==> src/rtl/fifo_pkg.sv <==
// Shared FIFO definitions: read-mode constants and depth helper,
// common to the single- and dual-clock FIFOs.
package fifo_pkg;

   localparam bit FIFO_MODE_STD  = 1'b0;
   localparam bit FIFO_MODE_FWFT = 1'b1;

   function automatic int unsigned fifo_depth(input int unsigned addr_width);
      return 32'd1 << addr_width;
   endfunction

endpackage

==> src/rtl/sync_fifo_if.sv <==
// Producer/consumer bus of the single-clock FIFO.
// The master side is the user, and the slave side is the FIFO.
interface sync_fifo_if #(
   parameter int unsigned DATA_WIDTH = 8,
   parameter int unsigned ADDR_WIDTH = 4
);
   logic                  W_INC;
   logic [DATA_WIDTH-1:0] wr_data;
   logic                  R_INC;
   logic                  CLR_ERR;
   logic [DATA_WIDTH-1:0] rd_data;
   logic                  RD_VALID;
   logic                  FULL;
   logic                  EMPTY;
   logic                  ALMOST_FULL;
   logic                  ALMOST_EMPTY;
   logic [ADDR_WIDTH:0]   COUNT;
   logic                  OVERFLOW;
   logic                  UNDERFLOW;

   modport master (
      output W_INC, wr_data, R_INC, CLR_ERR,
      input  rd_data, RD_VALID, FULL, EMPTY, ALMOST_FULL, ALMOST_EMPTY,
             COUNT, OVERFLOW, UNDERFLOW
   );

   modport slave (
      input  W_INC, wr_data, R_INC, CLR_ERR,
      output rd_data, RD_VALID, FULL, EMPTY, ALMOST_FULL, ALMOST_EMPTY,
             COUNT, OVERFLOW, UNDERFLOW
   );
endinterface

==> src/rtl/fifo_mem.sv <==
// DEPTH x DATA_WIDTH storage with a synchronous write port and an
// asynchronous read port. Contents are not reset.
module fifo_mem
   import fifo_pkg::*;
#(
   parameter int unsigned DATA_WIDTH = 8,
   parameter int unsigned ADDR_WIDTH = 4
) (
   input  logic                  clk,
   input  logic                  i_wr_en,
   input  logic [ADDR_WIDTH-1:0] i_wr_addr,
   input  logic [DATA_WIDTH-1:0] i_wr_data,
   input  logic [ADDR_WIDTH-1:0] i_rd_addr,
   output logic [DATA_WIDTH-1:0] o_rd_data_c
);
   localparam int unsigned DEPTH = fifo_depth(ADDR_WIDTH);

   logic [DATA_WIDTH-1:0] r_mem [DEPTH];

   always_ff @(posedge clk) begin
      if (i_wr_en) r_mem[i_wr_addr] <= i_wr_data;
   end

   assign o_rd_data_c = r_mem[i_rd_addr];

endmodule

==> src/rtl/sync_fifo.sv <==
// Single-clock FIFO with occupancy count, almost-full/almost-empty thresholds,
// sticky overflow/underflow flags, and a standard or first-word-fall-through read mode.
module sync_fifo
   import fifo_pkg::*;
#(
   parameter int unsigned DATA_WIDTH    = 8,
   parameter int unsigned ADDR_WIDTH    = 4,
   parameter int unsigned AFULL_THRESH  = fifo_depth(ADDR_WIDTH) - 2,
   parameter int unsigned AEMPTY_THRESH = 2,
   parameter bit          FWFT          = FIFO_MODE_STD
) (
   input  logic       clk,
   input  logic       rst,
   sync_fifo_if.slave bus
);
   localparam int unsigned DEPTH = fifo_depth(ADDR_WIDTH);
   localparam int unsigned CW    = ADDR_WIDTH + 1;

   if (AFULL_THRESH < 1 || AFULL_THRESH > DEPTH) begin : g_bad_afull
      $fatal(1, "sync_fifo: AFULL_THRESH out of range 1..DEPTH");
   end
   if (AEMPTY_THRESH > DEPTH - 1) begin : g_bad_aempty
      $fatal(1, "sync_fifo: AEMPTY_THRESH out of range 0..DEPTH-1");
   end

   logic [ADDR_WIDTH-1:0] r_wptr;
   logic [ADDR_WIDTH-1:0] r_rptr;
   logic [CW-1:0]         r_count;
   logic                  r_full;
   logic                  r_empty;
   logic                  r_afull;
   logic                  r_aempty;
   logic                  r_ovf;
   logic                  r_unf;

   logic                  w_wr_acc;
   logic                  w_rd_acc;
   logic [CW-1:0]         w_count_nxt;
   logic [DATA_WIDTH-1:0] w_mem_rd;

   // Acceptance looks only at the registered flags, so a same-cycle pop never frees a slot.
   assign w_wr_acc = bus.W_INC && !r_full;
   assign w_rd_acc = bus.R_INC && !r_empty;

   always_comb begin
      w_count_nxt = r_count;
      if (w_wr_acc && !w_rd_acc)      w_count_nxt = r_count + CW'(1);
      else if (!w_wr_acc && w_rd_acc) w_count_nxt = r_count - CW'(1);
   end

   // The flags are computed from the next count, so they stay aligned with COUNT in every cycle.
   always_ff @(posedge clk) begin
      if (rst) begin
         r_wptr   <= '0;
         r_rptr   <= '0;
         r_count  <= '0;
         r_full   <= 1'b0;
         r_empty  <= 1'b1;
         r_afull  <= 1'b0;
         r_aempty <= 1'b1;
         r_ovf    <= 1'b0;
         r_unf    <= 1'b0;
      end else begin
         if (w_wr_acc) r_wptr <= r_wptr + ADDR_WIDTH'(1);
         if (w_rd_acc) r_rptr <= r_rptr + ADDR_WIDTH'(1);
         r_count  <= w_count_nxt;
         r_full   <= (w_count_nxt == CW'(DEPTH));
         r_empty  <= (w_count_nxt == '0);
         r_afull  <= (w_count_nxt >= CW'(AFULL_THRESH));
         r_aempty <= (w_count_nxt <= CW'(AEMPTY_THRESH));
         r_ovf    <= (bus.W_INC && r_full)  || (r_ovf && !bus.CLR_ERR);
         r_unf    <= (bus.R_INC && r_empty) || (r_unf && !bus.CLR_ERR);
      end
   end

   fifo_mem #(
      .DATA_WIDTH (DATA_WIDTH),
      .ADDR_WIDTH (ADDR_WIDTH)
   ) u_mem (
      .clk         (clk),
      .i_wr_en     (w_wr_acc && !rst),
      .i_wr_addr   (r_wptr),
      .i_wr_data   (bus.wr_data),
      .i_rd_addr   (r_rptr),
      .o_rd_data_c (w_mem_rd)
   );

   if (FWFT == FIFO_MODE_FWFT) begin : g_fwft
      // The head word is shown while data is held. Zero is driven when empty to keep the output deterministic.
      assign bus.rd_data  = r_empty ? '0 : w_mem_rd;
      assign bus.RD_VALID = !r_empty;
   end else begin : g_std
      logic [DATA_WIDTH-1:0] r_rd_data;
      logic                  r_rd_valid;

      always_ff @(posedge clk) begin
         if (rst) begin
            r_rd_data  <= '0;
            r_rd_valid <= 1'b0;
         end else begin
            r_rd_valid <= w_rd_acc;
            if (w_rd_acc) r_rd_data <= w_mem_rd;
         end
      end

      assign bus.rd_data  = r_rd_data;
      assign bus.RD_VALID = r_rd_valid;
   end

   assign bus.COUNT        = r_count;
   assign bus.FULL         = r_full;
   assign bus.EMPTY        = r_empty;
   assign bus.ALMOST_FULL  = r_afull;
   assign bus.ALMOST_EMPTY = r_aempty;
   assign bus.OVERFLOW     = r_ovf;
   assign bus.UNDERFLOW    = r_unf;

endmodule

==> src/flat_wrapper.sv <==
// flat-port wrapper written by rule: the top's interface ports become plain ports
module sync_fifo_flat import fifo_pkg::*;
#(
   parameter int unsigned DATA_WIDTH    = 8,
   parameter int unsigned ADDR_WIDTH    = 4,
   parameter int unsigned AFULL_THRESH  = fifo_depth(ADDR_WIDTH) - 2,
   parameter int unsigned AEMPTY_THRESH = 2,
   parameter bit          FWFT          = FIFO_MODE_STD
)
  (clk, rst, bus_W_INC, bus_wr_data, bus_R_INC, bus_CLR_ERR, bus_rd_data, bus_RD_VALID, bus_FULL, bus_EMPTY, bus_ALMOST_FULL, bus_ALMOST_EMPTY, bus_COUNT, bus_OVERFLOW, bus_UNDERFLOW);
  sync_fifo_if #(.DATA_WIDTH(DATA_WIDTH), .ADDR_WIDTH(ADDR_WIDTH)) bus_i ();
  input  logic clk;
  input  logic rst;
  input wire logic [$bits(bus_i.W_INC)-1:0] bus_W_INC;
  input wire logic [$bits(bus_i.wr_data)-1:0] bus_wr_data;
  input wire logic [$bits(bus_i.R_INC)-1:0] bus_R_INC;
  input wire logic [$bits(bus_i.CLR_ERR)-1:0] bus_CLR_ERR;
  output wire logic [$bits(bus_i.rd_data)-1:0] bus_rd_data;
  output wire logic [$bits(bus_i.RD_VALID)-1:0] bus_RD_VALID;
  output wire logic [$bits(bus_i.FULL)-1:0] bus_FULL;
  output wire logic [$bits(bus_i.EMPTY)-1:0] bus_EMPTY;
  output wire logic [$bits(bus_i.ALMOST_FULL)-1:0] bus_ALMOST_FULL;
  output wire logic [$bits(bus_i.ALMOST_EMPTY)-1:0] bus_ALMOST_EMPTY;
  output wire logic [$bits(bus_i.COUNT)-1:0] bus_COUNT;
  output wire logic [$bits(bus_i.OVERFLOW)-1:0] bus_OVERFLOW;
  output wire logic [$bits(bus_i.UNDERFLOW)-1:0] bus_UNDERFLOW;
  assign bus_i.W_INC = bus_W_INC;
  assign bus_i.wr_data = bus_wr_data;
  assign bus_i.R_INC = bus_R_INC;
  assign bus_i.CLR_ERR = bus_CLR_ERR;
  assign bus_rd_data = bus_i.rd_data;
  assign bus_RD_VALID = bus_i.RD_VALID;
  assign bus_FULL = bus_i.FULL;
  assign bus_EMPTY = bus_i.EMPTY;
  assign bus_ALMOST_FULL = bus_i.ALMOST_FULL;
  assign bus_ALMOST_EMPTY = bus_i.ALMOST_EMPTY;
  assign bus_COUNT = bus_i.COUNT;
  assign bus_OVERFLOW = bus_i.OVERFLOW;
  assign bus_UNDERFLOW = bus_i.UNDERFLOW;
  sync_fifo #(.DATA_WIDTH(DATA_WIDTH), .ADDR_WIDTH(ADDR_WIDTH), .AFULL_THRESH(AFULL_THRESH), .AEMPTY_THRESH(AEMPTY_THRESH), .FWFT(FWFT)) u_core (.clk(clk), .rst(rst), .bus(bus_i));
endmodule
==> config.mk <==
export PLATFORM = asap7
export DESIGN_NAME = sync_fifo_flat
export DESIGN_NICKNAME = d
export VERILOG_FILES = /design/src/rtl/fifo_pkg.sv /design/src/rtl/sync_fifo_if.sv /design/src/rtl/fifo_mem.sv /design/src/rtl/sync_fifo.sv /design/src/flat_wrapper.sv
export SDC_FILE = /design/constraint.sdc
export NUM_CORES = 1
export LEC_CHECK = 0
export ABC_AREA = 1
export BUFFER_PORTS_ARGS = -buffer_cell BUFx2_ASAP7_75t_R
export CORE_MARGIN = 1.5
export CORE_UTILIZATION = 56
export CORNER = TC
export DETAILED_ROUTE_END_ITERATION = 8
export GPL_ROUTABILITY_DRIVEN = 0
export GPL_TIMING_DRIVEN = 0
export PLACE_DENSITY = 0.79
export SLEW_MARGIN = 20
export SYNTH_ARGS = -nofsm -noshare
export SYNTH_HDL_FRONTEND = slang
export SYNTH_SLANG_ARGS = --single-unit
==> constraint.sdc <==
# times in ps, capacitances in fF
create_clock -name clk -period 257 [get_ports clk]
set_clock_uncertainty 15 [all_clocks]
set_input_delay 25.7 -clock clk [delete_from_list [all_inputs] [get_ports clk]]
set_output_delay 25.7 -clock clk [all_outputs]
set_load 1 [all_outputs]
* After elaboration in Yosys (flattened, before gate mapping)
Memory sizes are Yosys's and may differ from the RTL's. A register that Yosys moved wholly into a read port is not among the register bits.
Index checks and enable logic that the tools add are counted.
** Word-level totals
- Register bits after elaboration :: 20
- RAM bits :: 128
- Bits of input ports :: 13
- Output and inout port bits :: 20
- Logic and storage cells :: 40
- Memories :: 1
** Memory list
- u_core.u_mem.r_mem :: depth 16, width 8, rd ports 1, clocked after Yosys merged registers in 1, write ports 1, line fifo_mem.sv:18 : logic [DATA_WIDTH-1:0] r_mem [DEPTH];
** Operators by class
- $add $sub $neg :: 4
- Magnitude comparators :: 2
- Eq/ne operators :: 1
- Multiplexer cells :: 4
- Reduce and logical (&&, ||, !) cells :: 18
** Operator list (count)
- 2-to-1 mux 5 bit :: 2
- logical AND 1 bit :: 9
- adder 4 x 1 -> 4 bit, second input constant :: 2
- zero test 1 bit :: 6
- adder 5 x 1 -> 5 bit, second input constant :: 1
- == test 5 bit, second input constant :: 1
- greater-or-equal comparator 5 x 4 -> 1 bit, second input constant :: 1
- less-or-equal comparator 5 x 2 -> 1 bit, second input constant :: 1
- zero test 5 bit :: 1
- subtractor 5 x 1 -> 5 bit, second input constant :: 1
- logical OR 1 bit :: 2
- 2-to-1 mux 1 bit :: 2

* Depth between registers and ports, before layout
Gate-level depths: netlist of run 1.
- Word-level depth :: 7
- Mapped depth :: 9
- Gate-level depth less buffers :: 9

* Cells and area by module
Synthesis of run 1 repeated with hierarchy kept, for this count alone.
** Unflattened totals
- Cell total of the unflattened synthesis :: 869
- Area total of the unflattened synthesis :: 114.759 sq um
** By module, submodules not included
- fifo_mem :: instances 1, cells an instance 698, area each 93.764 sq um, seq. area each 37.325 sq um
- sync_fifo :: instances 1, cells an instance 171, area each 20.995 sq um, seq. area each 8.165 sq um

* Least setup slack after synthesis of run 1
No wires, ideal clock.
- Path type :: reg2reg
- Start :: reg u_core.r_full (netlist: u_core.bus.FULL)
- End :: mem u_core.u_mem.r_mem[9][0]
- Library setup time :: 18.0 ps
- Arrival :: 226.9 ps
- Path slack :: -2.9 ps
- Cell stages (with the launch flop) :: 7
- Period minus slack after synthesis :: 259.9 ps
- Path through :: DFFHQNx1 > NAND2x2 > NOR2x2 > AND3x4 > NAND2x2 > BUFx12f > OA21x2
** On the way
- Cells in the longest elaborated chain, start to end :: 5
** RTL lines
- from (decl) :: line sync_fifo.sv:29 : logic r_full;
- from (signal assigned) :: line sync_fifo.sv:67 : r_full <= (w_count_nxt == CW'(DEPTH));
- zero test 1 bit :: line sync_fifo.sv:42 : assign w_wr_acc = bus.W_INC && !r_full;
- logical AND 1 bit :: line sync_fifo.sv:42
- logical AND 1 bit :: line sync_fifo.sv:81 : .i_wr_en (w_wr_acc && !rst),
- 2-to-1 mux 1 bit :: line fifo_mem.sv:21 : if (i_wr_en) r_mem[i_wr_addr] <= i_wr_data;
- 2-to-1 mux 1 bit (not written as such) :: line fifo_mem.sv:21
- to (decl) :: line fifo_mem.sv:18
Every way passes these cells.

* Final worst setup path of run 1
- Start :: reg u_core.r_full (netlist: u_core.bus.FULL)
- End :: reg u_core.r_afull (netlist: u_core.bus.ALMOST_FULL)
** On the way
- Cells in the longest elaborated chain, start to end :: 7
- Elaborated cells between the ends (all ways) :: 8
- Those cells by class :: order compare (1); mux (2); reduce/logical (5)
** RTL lines
- zero test 1 bit * :: line sync_fifo.sv:42
- logical AND 1 bit * :: line sync_fifo.sv:42
- zero test 1 bit :: line sync_fifo.sv:48 : else if (!w_wr_acc && w_rd_acc) w_count_nxt = r_count - CW'(1);
- logical AND 1 bit :: line sync_fifo.sv:48
- 2-to-1 mux 5 bit :: line sync_fifo.sv:48
- 2-to-1 mux 5 bit * :: line sync_fifo.sv:47 : if (w_wr_acc && !w_rd_acc) w_count_nxt = r_count + CW'(1);
- greater-or-equal comparator 5 x 4 -> 1 bit * :: line sync_fifo.sv:69 : r_afull <= (w_count_nxt >= CW'(AFULL_THRESH));
- to (signal assigned) :: line sync_fifo.sv:69
- to (decl) :: line sync_fifo.sv:31 : logic r_afull;
Every way passes the cells marked *; elsewhere a longest branch is shown, timed or not.
A chain may end at the register's enable or synchronous reset.

==> results of run 1 <==
flip-flops by register name, indices dropped and copies added, names as in the netlist, 4 cells and up:
register and count:
u_core.u_mem.r_mem 128, u_core.bus.rd_data 8, u_core.bus.COUNT 5, u_core.r_rptr 4, u_core.r_wptr 4
how the worst max path moves through the flow:
stage	start	endpoint	slack, ps	cells after the start
after floorplan	u_core.bus.FULL	u_core.u_mem.r_mem[9][0]	-3	6
after global placement	u_core.r_rptr[1]	u_core.bus.rd_data[6]	-35	7
after detailed placement	u_core.r_rptr[1]	u_core.bus.rd_data[6]	-39	7
after CTS	u_core.bus.FULL	u_core.bus.EMPTY	-8	8
after global routing	u_core.bus.FULL	u_core.bus.EMPTY	-20	8
final	u_core.bus.FULL	u_core.bus.ALMOST_FULL	-11	9
per-layer routing:
| metal | routed length (µm) | GRT usage | part of all wire |
|---|---|---|---|
| M2 | 897 | 0.234 | 0.37 |
| M3 | 1240 | 0.213 | 0.51 |
| M4 | 278 | 0.0297 | 0.11 |
| M5 | 38 | 0.0180 | 0.015 |
| M6 | 0 | 0 | 0 |
| M7 | 0 | 0 | 0 |
synthesized netlist by cell type, drive strengths merged:
cell / number / area [µm²]
AND2: 30 / 2.92
AND3: 10 / 1.34
AO21: 133 / 11.6
AO22: 2 / 0.262
AO221: 5 / 0.729
AOI21: 52 / 6.07
BUF: 54 / 5.51
DFFHQN: 156 / 45.5
INV: 34 / 1.56
NAND2: 129 / 12.2
NAND3: 4 / 0.642
NOR2: 53 / 4.81
NOR3: 1 / 0.160
OA21: 108 / 11.0
OAI21: 11 / 1.28
OAI22: 8 / 1.17
OR3: 5 / 0.437
XNOR2: 1 / 0.160
XOR2: 6 / 0.962
power breakdown:
part	switching, mW	leakage, nW	internal [mW]	total, mW
Sequential	0.0546	34.0	0.845	0.899
Combinational	0.238	104	0.243	0.482
Clock	0.267	7.31	0.383	0.650
worst min-delay path, cell delays in order:
cell	delay (ps)
BUFx2	13
BUFx2	16
BUFx2	16
INVx1	7
AO22x1	19
AND2x2	18
cell type report:
type | count | area, µm² | area share
Inverter | 34 | 1.65 | 0.0125
Tap cell | 102 | 2.97 | 0.0225
Timing Repair inverter | 1 | 0.0583 | 0.000442
Multi-Input combinational cell | 558 | 59.3 | 0.449
Clock inverter | 3 | 0.219 | 0.00166
Buffer | 54 | 6.24 | 0.0473
Clock buffer | 27 | 4.88 | 0.0370
Sequential cell | 156 | 45.5 | 0.345
Timing Repair Buffer | 125 | 11.1 | 0.0844
metrics by stage:
step	worst slack, ps	power (mW)
floorplan	-2.89	1.29
global placement	-35.2	1.35
detailed placement	-38.5	1.36
CTS	-7.85	2.01
global route	-20.5	2.08
finish	-11.4	2.03
timing repair:
| action | in CTS | in global routing |
|---|---|---|
| setup endpoints to repair | 118 | 108 |
| gates resized for setup | 26 | 94 |
| pin swaps | 16 | 17 |
| gates cloned | 1 | 15 |
| hold endpoints to repair | 74 | 0 |
| setup buffers | 24 | 20 |
| hold buffers | 35 | 0 |
cells by family (layout without fill, tap and decap cells):
logic type	count (synthesis)	in the layout	synth area share
buffers and inverters	88	244	0.0652
AOI/OAI and AO/OA	319	319	0.297
and+or+nand+nor	232	232	0.208
xor gates and xnor gates	7	7	0.0104
DFF	156	156	0.420
==> reports/results.md, run 1 <==
- **run status** finished with violations
- **violations in the final reports** setup timing
- **number of unique standard cell types used by synthesis** 28
- **number of primary I/O pins** 33
- **die area** 286 µm²
- **worst hold path class** input port to flip-flop
- **Total Wirelength** 2.46 mm
- **count of TritonRoute iterations in the first routing pass** 4
- **buffer depth of the longest clock path** 2
- **worst setup path class** flip-flop to flip-flop
- **number of nets in the layout** 960
- **cell depth of the worst min-delay path** 6
- **cell count after synthesis** 802
- **Worst Hold Endpoint** u_core.bus.OVERFLOW
- **final routed DRC violation total** 0
- **areal power density over the cells** 15400 mW/mm²
- **pin count of the biggest net entering global routing** 17
- **vias in the first global route** 6956
- **dpl cell area** 114 µm²
- **largest delay contributor family on the critical path** simple AND/OR/NAND/NOR gates
- **number of hold-slack violations in the final timing report** 0
- **drt initial violations** 146
- **worst-case headroom to the max-slew limit** 0.752
- **max_cap viols** 0
- **maximum fanout along the worst path** 4
- **Clock Pin Slew Worst Setup and Hold Paths** 16 ps
- **commonest cells after routing, fill and taps aside** DFFHQNx1, AO21x1, OA21x2, BUFx2, NAND2x2
- **arrival time of data at the critical path endpoint** 323 ps
- **Vias** 7804
- **max frequency** 3730 MHz
- **RR Endpoint** u_core.bus.ALMOST_FULL
- **htree depth** 4
- **sequential share of the synthesized area** 0.420
- **share of cells above drive strength 1** 0.462
- **num rows** 51
- **ordered cell list for the critical path** NAND2x2, BUFx6f, NOR2x2, NAND2x1, OAI21x1, XOR2x2, NOR2x2, NAND2x2, NAND2x1
- **commonest non-fill, non-tap cell in the layout** DFFHQNx1
- **total nets after synthesis** 815
- **all-layer global routing usage** 0.102
- **FF-to-FF Start** u_core.bus.FULL
- **unrepaired setup endpoints after global routing** true
- **required time reported for the critical path endpoint** 312 ps
- **HPWL after DPL** 1.63 mm
- **depth of the most critical reg-to-reg path** 9
- **worst vdd rail ir drop** 6.98 mV
- **mean instance size in the synthesized netlist** 0.135 µm²
- **Max Slew Vio Count** 0
- **setup violation total in the final timing report** 82
- **non-filler instance count after layout** 1060
- **overflow left after global routing** 0
- **height of the die** 16.9 µm
- **hold path startpoint** bus_CLR_ERR
- **final worst-path setup slack** -11.4 ps
- **count of warnings emitted by yosys** 1
- **Hold WS** 2.17 ps
- **total leakage power** 145 nW
- **first-pass GRT wire length** 3.66 mm
- **area of the core** 191 µm²
- **count of nets left with antenna violations after detail routing** 0
- **clock tree from TritonCTS** done
- **clock network latency to the later pin of the worst-skew pair** 86 ps
- **Tcrit/Tclk final** 1.04
- **Area growth syn-to-layout** 21.7%
- **cell with the largest stage delay on the worst path** DFFHQNx1
- **flip-flop and latch count after synthesis** 156
- **transition time at the pin with the least slew margin** 79.3 ps
- **time the final worst path needs with I/O delays and setup** 268 ps
- **Diodes inserted** 0
- **post-route setup TNS** -325 ps
- **Port Buf Inserts** 31
- **wire length per cell** 2.32 µm
- **fillers** 852
- **Post-Syn Area** 108 µm²
- **slack of the worst reg-to-reg path** -11 ps
- **Initial Utilization** 0.567
- **count of clock tree sinks** 156
- **number of buffers inserted during clock tree synthesis** 17
- **Cell Count Post-Placement** 935
- **CP Capture Type** flip-flop
- **buffer and inverter count on the worst path** 1
- **delay of the slowest cell on the worst path** 63 ps
- **Startpoint Class** flip-flop
- **final standard cell area without fillers** 132 µm²
- **Via-to-Cell Ratio** 7.36
- **CTS Root Buffer Type** BUFx4
- **core occupancy in the finished layout** 0.690
- **floorplan die width** 16.9 µm
(Power assumes the default switching activity.)
==> inputs of run 2 (changes only) <==
- PLACE_DENSITY: 0.79 -> 0.83
- SYNTH_HIERARCHICAL: not set -> 1
- SYNTH_MINIMUM_KEEP_SIZE: not set -> 0
==> run 2 against run 1 <==
Effect of this change: the flow still finishes with violations (setup timing); hold slack improved by 0.75 ps; sequential power is 1% higher; die area grew 4.8%; sequential share of layout area shrank 2.3 points; synthesized area grew 5.9%; global-route usage up 0.35 points; cell area up 7.1%; cell count up 6.5%; utilization increased by 1.5 points; clock-buffer cell count shrank 8.
==> reports/results.md, run 2 <==
- **Post-synth ARST share** 0, unchanged
- **total leakage power** 155 nW, +6.3%
- **post-synthesis adder-cell area fraction** 0, unchanged
- **num rows** 52, +2.0%
- **RR Endpoint** u_core/bus.rd_data[5]
- **Sw Share** 0.324, +0.0479
- **Crit path depth** 10, +1
- **run status** finished with violations
- **worst-case headroom to the max-slew limit** 0.805, +0.0524
- **first-pass GRT wire length** 3.98 mm, +8.8%
- **termination of the worst setup path** u_core/bus.rd_data[5]
- **clock network latency to the later pin of the worst-skew pair** 86 ps, about the same
- **max frequency** 3390 MHz, -9.0%
- **mean instance size in the synthesized netlist** 0.132 µm², -2.3%
- **dpl cell area** 122 µm², +7.5%
- **Total Wirelength** 2.68 mm, +8.9%
- **worst vdd rail ir drop** 7.96 mV, +14%
- **final worst-path setup slack** -37.9 ps, -26.5 ps
- **Diodes inserted** 0, unchanged
- **commonest non-fill, non-tap cell in the layout** NAND2x1
- **delay of the slowest cell on the worst path** 54 ps, -8 ps
- **share of cells above drive strength 1** 0.444, -0.0185
- **final standard cell area without fillers** 141 µm², +7.1%
- **Tcrit/Tclk final** 1.15, +0.103
- **flip-flop and latch count after synthesis** 156, unchanged
- **depth of the most critical reg-to-reg path** 10, +1
- **Initial Utilization** 0.573, +0.00625
- **Max Slew Vio Count** 0, unchanged
- **transition time at the pin with the least slew margin** 62.5 ps, -16.8 ps
- **Reg with most FFs** u_core/u_mem/r_mem
- **Comb pwr share** 0.291, +0.054
- **Tot Pwr** 2.29 mW, +13%
- **internal power consumption** 1.55 mW, +5.4%
- **count of clock tree sinks** 156, unchanged
- **clock tree from TritonCTS** done
- **Startpoint Class** flip-flop
- **areal power density over the cells** 16200 mW/mm², +5.4%
- **post-route setup TNS** -631 ps, -307 ps
- **top cell types by occurrence after synthesis** NAND2x1, DFFHQNx1, OA21x2
- **setup violation total in the final timing report** 52, -37%
- **worst setup path class** flip-flop to flip-flop
- **count of nets left with antenna violations after detail routing** 0, unchanged
- **Clock Pin Slew Worst Setup and Hold Paths** 18 ps, +3 ps
- **worst hold path class** input port to flip-flop
- **FF-to-FF Start** u_core/r_rptr[1]
- **violations in the final reports** setup timing
- **number of unique standard cell types used by synthesis** 27, -3.6%
- **complex-gate fraction of the synthesized area** 0.279, -0.0180
- **Hold WS** 2.92 ps, +0.752 ps
- **maximum fanout along the worst path** 10, +6
- **max_cap viols** 0, unchanged
- **switching power of the nets** 0.742 mW, +32%
- **all-layer global routing usage** 0.106, +0.00345
- **Area growth syn-to-layout** 23.1%
- **overflow left after global routing** 0, unchanged
- **Post-Syn Area** 115 µm², +5.9%
- **dominant combinational cell family by area after synthesis** compound AO/OA/AOI/OAI gates
- **sequential share of the synthesized area** 0.396, -0.0234
- **count of warnings emitted by yosys** 34, +33
- **Post-synth top flop** DFFHQNx1
- **Via-to-Cell Ratio** 7.18, -2.5%
- **cell count after synthesis** 869, +8.4%
- **total nets after synthesis** 882, +8.2%
- **unrepaired setup endpoints after global routing** true
- **library cell with the highest instance count after synthesis** NAND2x1
- **proportion of netlist area held by the largest area contributor** 0.396, -0.0234
- **library cell with the largest summed area after synthesis** DFFHQNx1
- **htree depth** 4, unchanged
- **time the final worst path needs with I/O delays and setup** 295 ps, +26.5 ps
- **slack of the worst reg-to-reg path** -38 ps, -26 ps
- **launch point of the worst path** u_core/r_rptr[1]
- **arrival time of data at the critical path endpoint** 351 ps, +28 ps
- **clock share of power** 0.312, -0.008
- **flip-flop count of the largest register, all copies and words added** 128, unchanged
- **number of nets in the layout** 1025, +6.8%
- **floorplan die width** 17.3 µm, +2.4%
- **CP Capture Type** flip-flop
- **final routed DRC violation total** 0, unchanged
- **CTS Root Buffer Type** BUFx4
- **Port Buf Inserts** 31, unchanged
- **wire length per cell** 2.37 µm, +2.3%
- **Vias** 8102, +3.8%
- **synthesized-area fraction occupied by xor and xnor cells** 0.00419, -0.00617
- **pin count of the biggest net entering global routing** 17, unchanged
- **M3 wire len** 1.38 mm, +11%
- **ordered cell list for the critical path** INVx2, BUFx6f, BUFx3, AOI21x1, AOI21x1, AOI21x1, NAND2x1, NAND2x1, OA21x2, OA21x2
- **height of the die** 17.3 µm, +2.4%
- **buffer and inverter count on the worst path** 3, +2
- **number of hold-slack violations in the final timing report** 0, unchanged
- **number of primary I/O pins** 33, unchanged
- **M4 layer wire length in the routed design** 282 µm, +1.4%
- **cell mode on critical path** AOI21x1
- **commonest cells after routing, fill and taps aside** NAND2x1, DFFHQNx1, OA21x2, AOI21x1, BUFx2
- **area share of and/or/nand/nor cells after synthesis** 0.254, +0.0460
- **HPWL after DPL** 1.67 mm, +2.3%
- **largest cells by area after synthesis** DFFHQNx1, NAND2x1, OA21x2
- **drt initial violations** 115, -21%
- **area of the core** 200 µm², +4.7%
- **vias in the first global route** 7371, +6.0%
- **die area** 300 µm², +4.8%
- **cell with the largest stage delay on the worst path** DFFHQNx1
- **number of buffers inserted during clock tree synthesis** 17, unchanged
- **largest delay contributor family on the critical path** compound AO/OA/AOI/OAI gates
- **cell depth of the worst min-delay path** 6, unchanged
- **routed length on M2** 976 µm, +8.8%
- **buffer depth of the longest clock path** 2, unchanged
- **required time reported for the critical path endpoint** 313 ps, about the same
- **count of TritonRoute iterations in the first routing pass** 4, unchanged
- **sequential group share of total power** 0.397, -0.046
## run 2: cell count changes after synthesis, sizes merged, moves of 20 or more
cell	previous run	this run
AOI21	52	94
OA21	108	135
NAND2	129	217
AO21	133	29
INV	34	54
OAI21	11	38
## run 2: worst min-delay path, stage by stage
cell and delay, ps:
BUFx2 13, BUFx2 19, NAND2x2 15, BUFx6f 22, NOR2x2 10, NOR2x1 11
## run 2: repair_timing
action                     CTS  global route
cloned                       8             8
gates resized for setup     39            62
hold buffers                35             0
pin swaps                   31            34
setup buffers               39             4
hold endpoints to repair    99             0
setup endpoints to repair  141            75
## run 2: layout make-up
class / instances / area [µm²]
inverters: 54 / 2.74
clock buffers: 19 / 4.24
fillers: 901 / 58.9
repair inverters: 1 / 0.117
clock inverters: 13 / 2.49
plain buffers: 53 / 7.30
repair buffers: 124 / 12.0
well taps: 104 / 3.03
multi-input cells: 605 / 63.9
flip-flops and latches: 156 / 45.5
## run 2: routing by layer
metal  global-route usage  vias up  part of all wire
M7                      0        -                 0
M6                      0        0                 0
M5                 0.0185        0             0.015
M4                 0.0260       38              0.11
M3                  0.222      471              0.51
M2                  0.244     4473              0.36
M1                      -     3120                 -
## run 2: logic make-up after synthesis
logic type	count (synthesis)
flip-flops	156
AO/OA/AOI/OAI	298
AND/OR/NAND/NOR	304
buffers and inverters	108
XOR/XNOR	3
## run 2: stage by stage
stage,std cells,utilization,setup WS [ps]
5_1_grt,1129,0.706,-45.7
6_report,1129,0.706,-37.9
2_1_floorplan,869,-,-21.6
4_1_cts,1118,0.688,-32.6
3_5_place_dp,1004,0.610,-47.4
3_3_place_gp,1004,0.610,-46.4
## run 2: worst min-delay path by stage
stage                     slack [ps]                       end            from
final                              3          u_core/r_rptr[0]       bus_R_INC
after global routing               3       u_core/bus.OVERFLOW       bus_W_INC
after CTS                          2          u_core/r_wptr[0]       bus_W_INC
after detailed placement          48       u_core/bus.COUNT[1]             rst
after global placement            47       u_core/bus.COUNT[1]             rst
after floorplan                   21  u_core/u_mem/r_mem[1][7]  bus_wr_data[7]
## run 2: power groups by stage
stage / Combinational (mW) / Clock (mW) / Sequential (mW)
2_1_floorplan: 0.494 / 0 / 0.925
6_report: 0.667 / 0.715 / 0.911
5_1_grt: 0.692 / 0.735 / 0.914
3_5_place_dp: 0.578 / 0 / 0.930
3_3_place_gp: 0.575 / 0 / 0.929
4_1_cts: 0.639 / 0.715 / 0.907
==> inputs of run 3 (changes only) <==
- BUFFER_PORTS_ARGS: -buffer_cell BUFx2_ASAP7_75t_R -> -buffer_cell BUFx3_ASAP7_75t_R
- TNS_END_PERCENT: not set -> 1
==> run 3 against run 2 <==
Effect of this change: the flow still finishes with violations (setup timing); critical path type unchanged; sequential power hardly changed; global-route usage is 0.48 points lower; wire length is 7.7% lower; clock-buffer cell count is 6 higher; cell count is 3.8% lower; power is 4.1% lower; register-to-register slack better by 2 ps; first-iteration DRC count is 3.5% lower; maximum frequency is 0.52% higher; combinational power is 5.7% lower; cell area is 6.5% lower; flip-flop and latch count stayed put.
==> reports/results.md, run 3 (synthesis gave the netlist of run 2 again) <==
- **fillers** 1003, +11%
- **M3 wire len** 1.22 mm, -11%
- **count of TritonRoute iterations in the first routing pass** 6, +2
- **Startpoint Class** flip-flop
- **CTS Root Buffer Type** BUFx4
- **dpl cell area** 121 µm², -1.2%
- **Max Slew Vio Count** 0, unchanged
- **Tcrit/Tclk final** 1.14, -0.00591
- **worst hold path class** input port to flip-flop
- **die area** 300 µm², unchanged
- **all-layer global routing usage** 0.101, -0.00484
- **violations in the final reports** setup timing
- **arrival time of data at the critical path endpoint** 351 ps, about the same
- **worst vdd rail ir drop** 6.19 mV, -22%
- **total leakage power** 137 nW, -11%
- **placement-stage worst setup slack** -62.6 ps, -15.1 ps
- **height of the die** 17.3 µm, unchanged
- **flip-flop count of the largest register, all copies and words added** 128, unchanged
- **num rows** 52, unchanged
- **worst-case headroom to the max-slew limit** 0.802, -0.00231
- **post-route setup TNS** -1407 ps, -775 ps
- **number of primary I/O pins** 33, unchanged
- **buffer depth of the longest clock path** 2, unchanged
- **ordered cell list for the critical path** INVx3, INVx4, BUFx12f, AOI21x1, AOI21x1, AOI21x1, NAND2x1, NAND2x1, OA21x2, OA21x2
- **unrepaired setup endpoints after global routing** true
- **Clock Pin Slew Worst Setup and Hold Paths** 16 ps, -3 ps
- **number of buffers inserted during clock tree synthesis** 17, unchanged
- **count of nets left with antenna violations after detail routing** 0, unchanged
- **pin count of the biggest net entering global routing** 17, unchanged
- **number of hold-slack violations in the final timing report** 0, unchanged
- **final worst-path setup slack** -36.4 ps, +1.52 ps
- **run status** finished with violations
- **Initial Utilization** 0.573, unchanged
- **Area growth syn-to-layout** 15.1%
- **share of cells above drive strength 1** 0.382, -0.0620
- **Reg with most FFs** u_core/u_mem/r_mem
- **htree depth** 4, unchanged
- **max_cap viols** 0, unchanged
- **count of clock tree sinks** 156, unchanged
- **maximum fanout along the worst path** 10, unchanged
- **time the final worst path needs with I/O delays and setup** 293 ps, -1.52 ps
- **delay of the slowest cell on the worst path** 61 ps, +7 ps
- **number of nets in the layout** 982, -4.2%
- **Diodes inserted** 0, unchanged
- **final standard cell area without fillers** 132 µm², -6.5%
- **commonest non-fill, non-tap cell in the layout** NAND2x1
- **area of the core** 200 µm², unchanged
- **transition time at the pin with the least slew margin** 63.2 ps, +0.738 ps
- **floorplan die width** 17.3 µm, unchanged
- **final routed DRC violation total** 0, unchanged
- **Via-to-Cell Ratio** 7.16, -0.19%
- **drt initial violations** 111, -3.5%
- **cell with the largest stage delay on the worst path** DFFHQNx1
- **Port Buf Inserts** 31, unchanged
- **first-pass GRT wire length** 3.81 mm, -4.4%
- **required time reported for the critical path endpoint** 314 ps, about the same
- **CP Capture Type** flip-flop
- **Vias** 7779, -4.0%
- **commonest cells after routing, fill and taps aside** NAND2x1, DFFHQNx1, OA21x2, AOI21x1, BUFx2
- **core occupancy in the finished layout** 0.660, -0.0455
- **max frequency** 3410 MHz, +0.52%
- **HPWL after DPL** 1.69 mm, +1.3%
- **worst setup path class** flip-flop to flip-flop
- **areal power density over the cells** 16600 mW/mm², +2.5%
- **clock tree from TritonCTS** done
- **routed length on M2** 938 µm, -3.9%
- **vias in the first global route** 7087, -3.9%
- **cell mode on critical path** AOI21x1
- **overflow left after global routing** 0, unchanged
- **wire length per cell** 2.28 µm, -4.0%
- **clock network latency to the later pin of the worst-skew pair** 86 ps, about the same
- **Total Wirelength** 2.47 mm, -7.7%
- **setup violation total in the final timing report** 139, +170%
- **M4 layer wire length in the routed design** 279 µm, -1.1%
## run 3: cell types whose count changed in the layout (fill, tap and decap cells not counted), moves of 4 or more
cell,previous run,this run
BUFx4f,6,10
BUFx3,33,45
NOR2x2,9,5
INVx3,5,9
NOR2x1,32,36
BUFx2,77,50
BUFx12f,10,6
BUFx6f,51,29
NAND2x2,57,23
NAND2x1,160,194
## run 3: worst paths after layout
check	from	end	slack, ps	cells past startpoint
hold reg to reg	u_core/r_rptr[3]	u_core/r_rptr[3]	51	2
setup reg to reg	u_core/r_rptr[0]	u_core/bus.rd_data[3]	-36	10
setup / recovery	u_core/r_rptr[0]	u_core/bus.rd_data[3]	-36	10
hold / removal	bus_W_INC	u_core/bus.OVERFLOW	4	5
## run 3: worst max-delay path, delay by kind of cell (launching register included)
| family | cells | cell delay (ps) |
|---|---|---|
| AND/OR/NAND/NOR | 2 | 30 |
| buffers and inverters | 3 | 70 |
| AO/OA/AOI/OAI | 5 | 94 |
| flip-flops | 1 | 61 |
## run 3: per-layer routing
metal,part of all wire,global-route usage
M7,0,0
M6,0,0
M5,0.014,0.0167
M4,0.11,0.0240
M3,0.49,0.207
M2,0.38,0.241
## run 3: final cells by class
class,count,area (µm²),share of cell area
tap,104,3.03,0.0230
inverter,54,2.74,0.0207
timing repair inverter,1,0.0729,0.000552
clock inverter,7,0.583,0.00441
buffer,54,7.17,0.0543
timing repair buffer,80,6.72,0.0509
clock buffer,25,4.67,0.0353
multi-input combinational,605,61.7,0.467
sequential,156,45.5,0.344
## run 3: what timing repair did
| action | in CTS | in global routing |
|---|---|---|
| pin swaps | 26 | 11 |
| resized for setup | 80 | 2 |
| hold buffers | 36 | 0 |
| hold endpoints to repair | 131 | 0 |
| gates cloned | 5 | 0 |
| setup buffers | 9 | 0 |
| endpoints found under the setup margin | 140 | 145 |
## run 3: where the power goes
| part | internal [mW] | leakage [nW] | switching [mW] |
|---|---|---|---|
| sequential | 0.851 | 33.9 | 0.0563 |
| combinational | 0.297 | 95.9 | 0.333 |
| clock | 0.378 | 7.47 | 0.283 |
## run 3: per-stage QoR
stage / hold WS (ps) / power, mW / std cells
after global placement: 44.8 / 1.49 / 1004
after global routing: 1.52 / 2.25 / 1086
after detailed placement: 45.6 / 1.49 / 1004
after CTS: 2.51 / 2.20 / 1086
after floorplan: 21.5 / 1.40 / 869
final: 3.58 / 2.20 / 1086
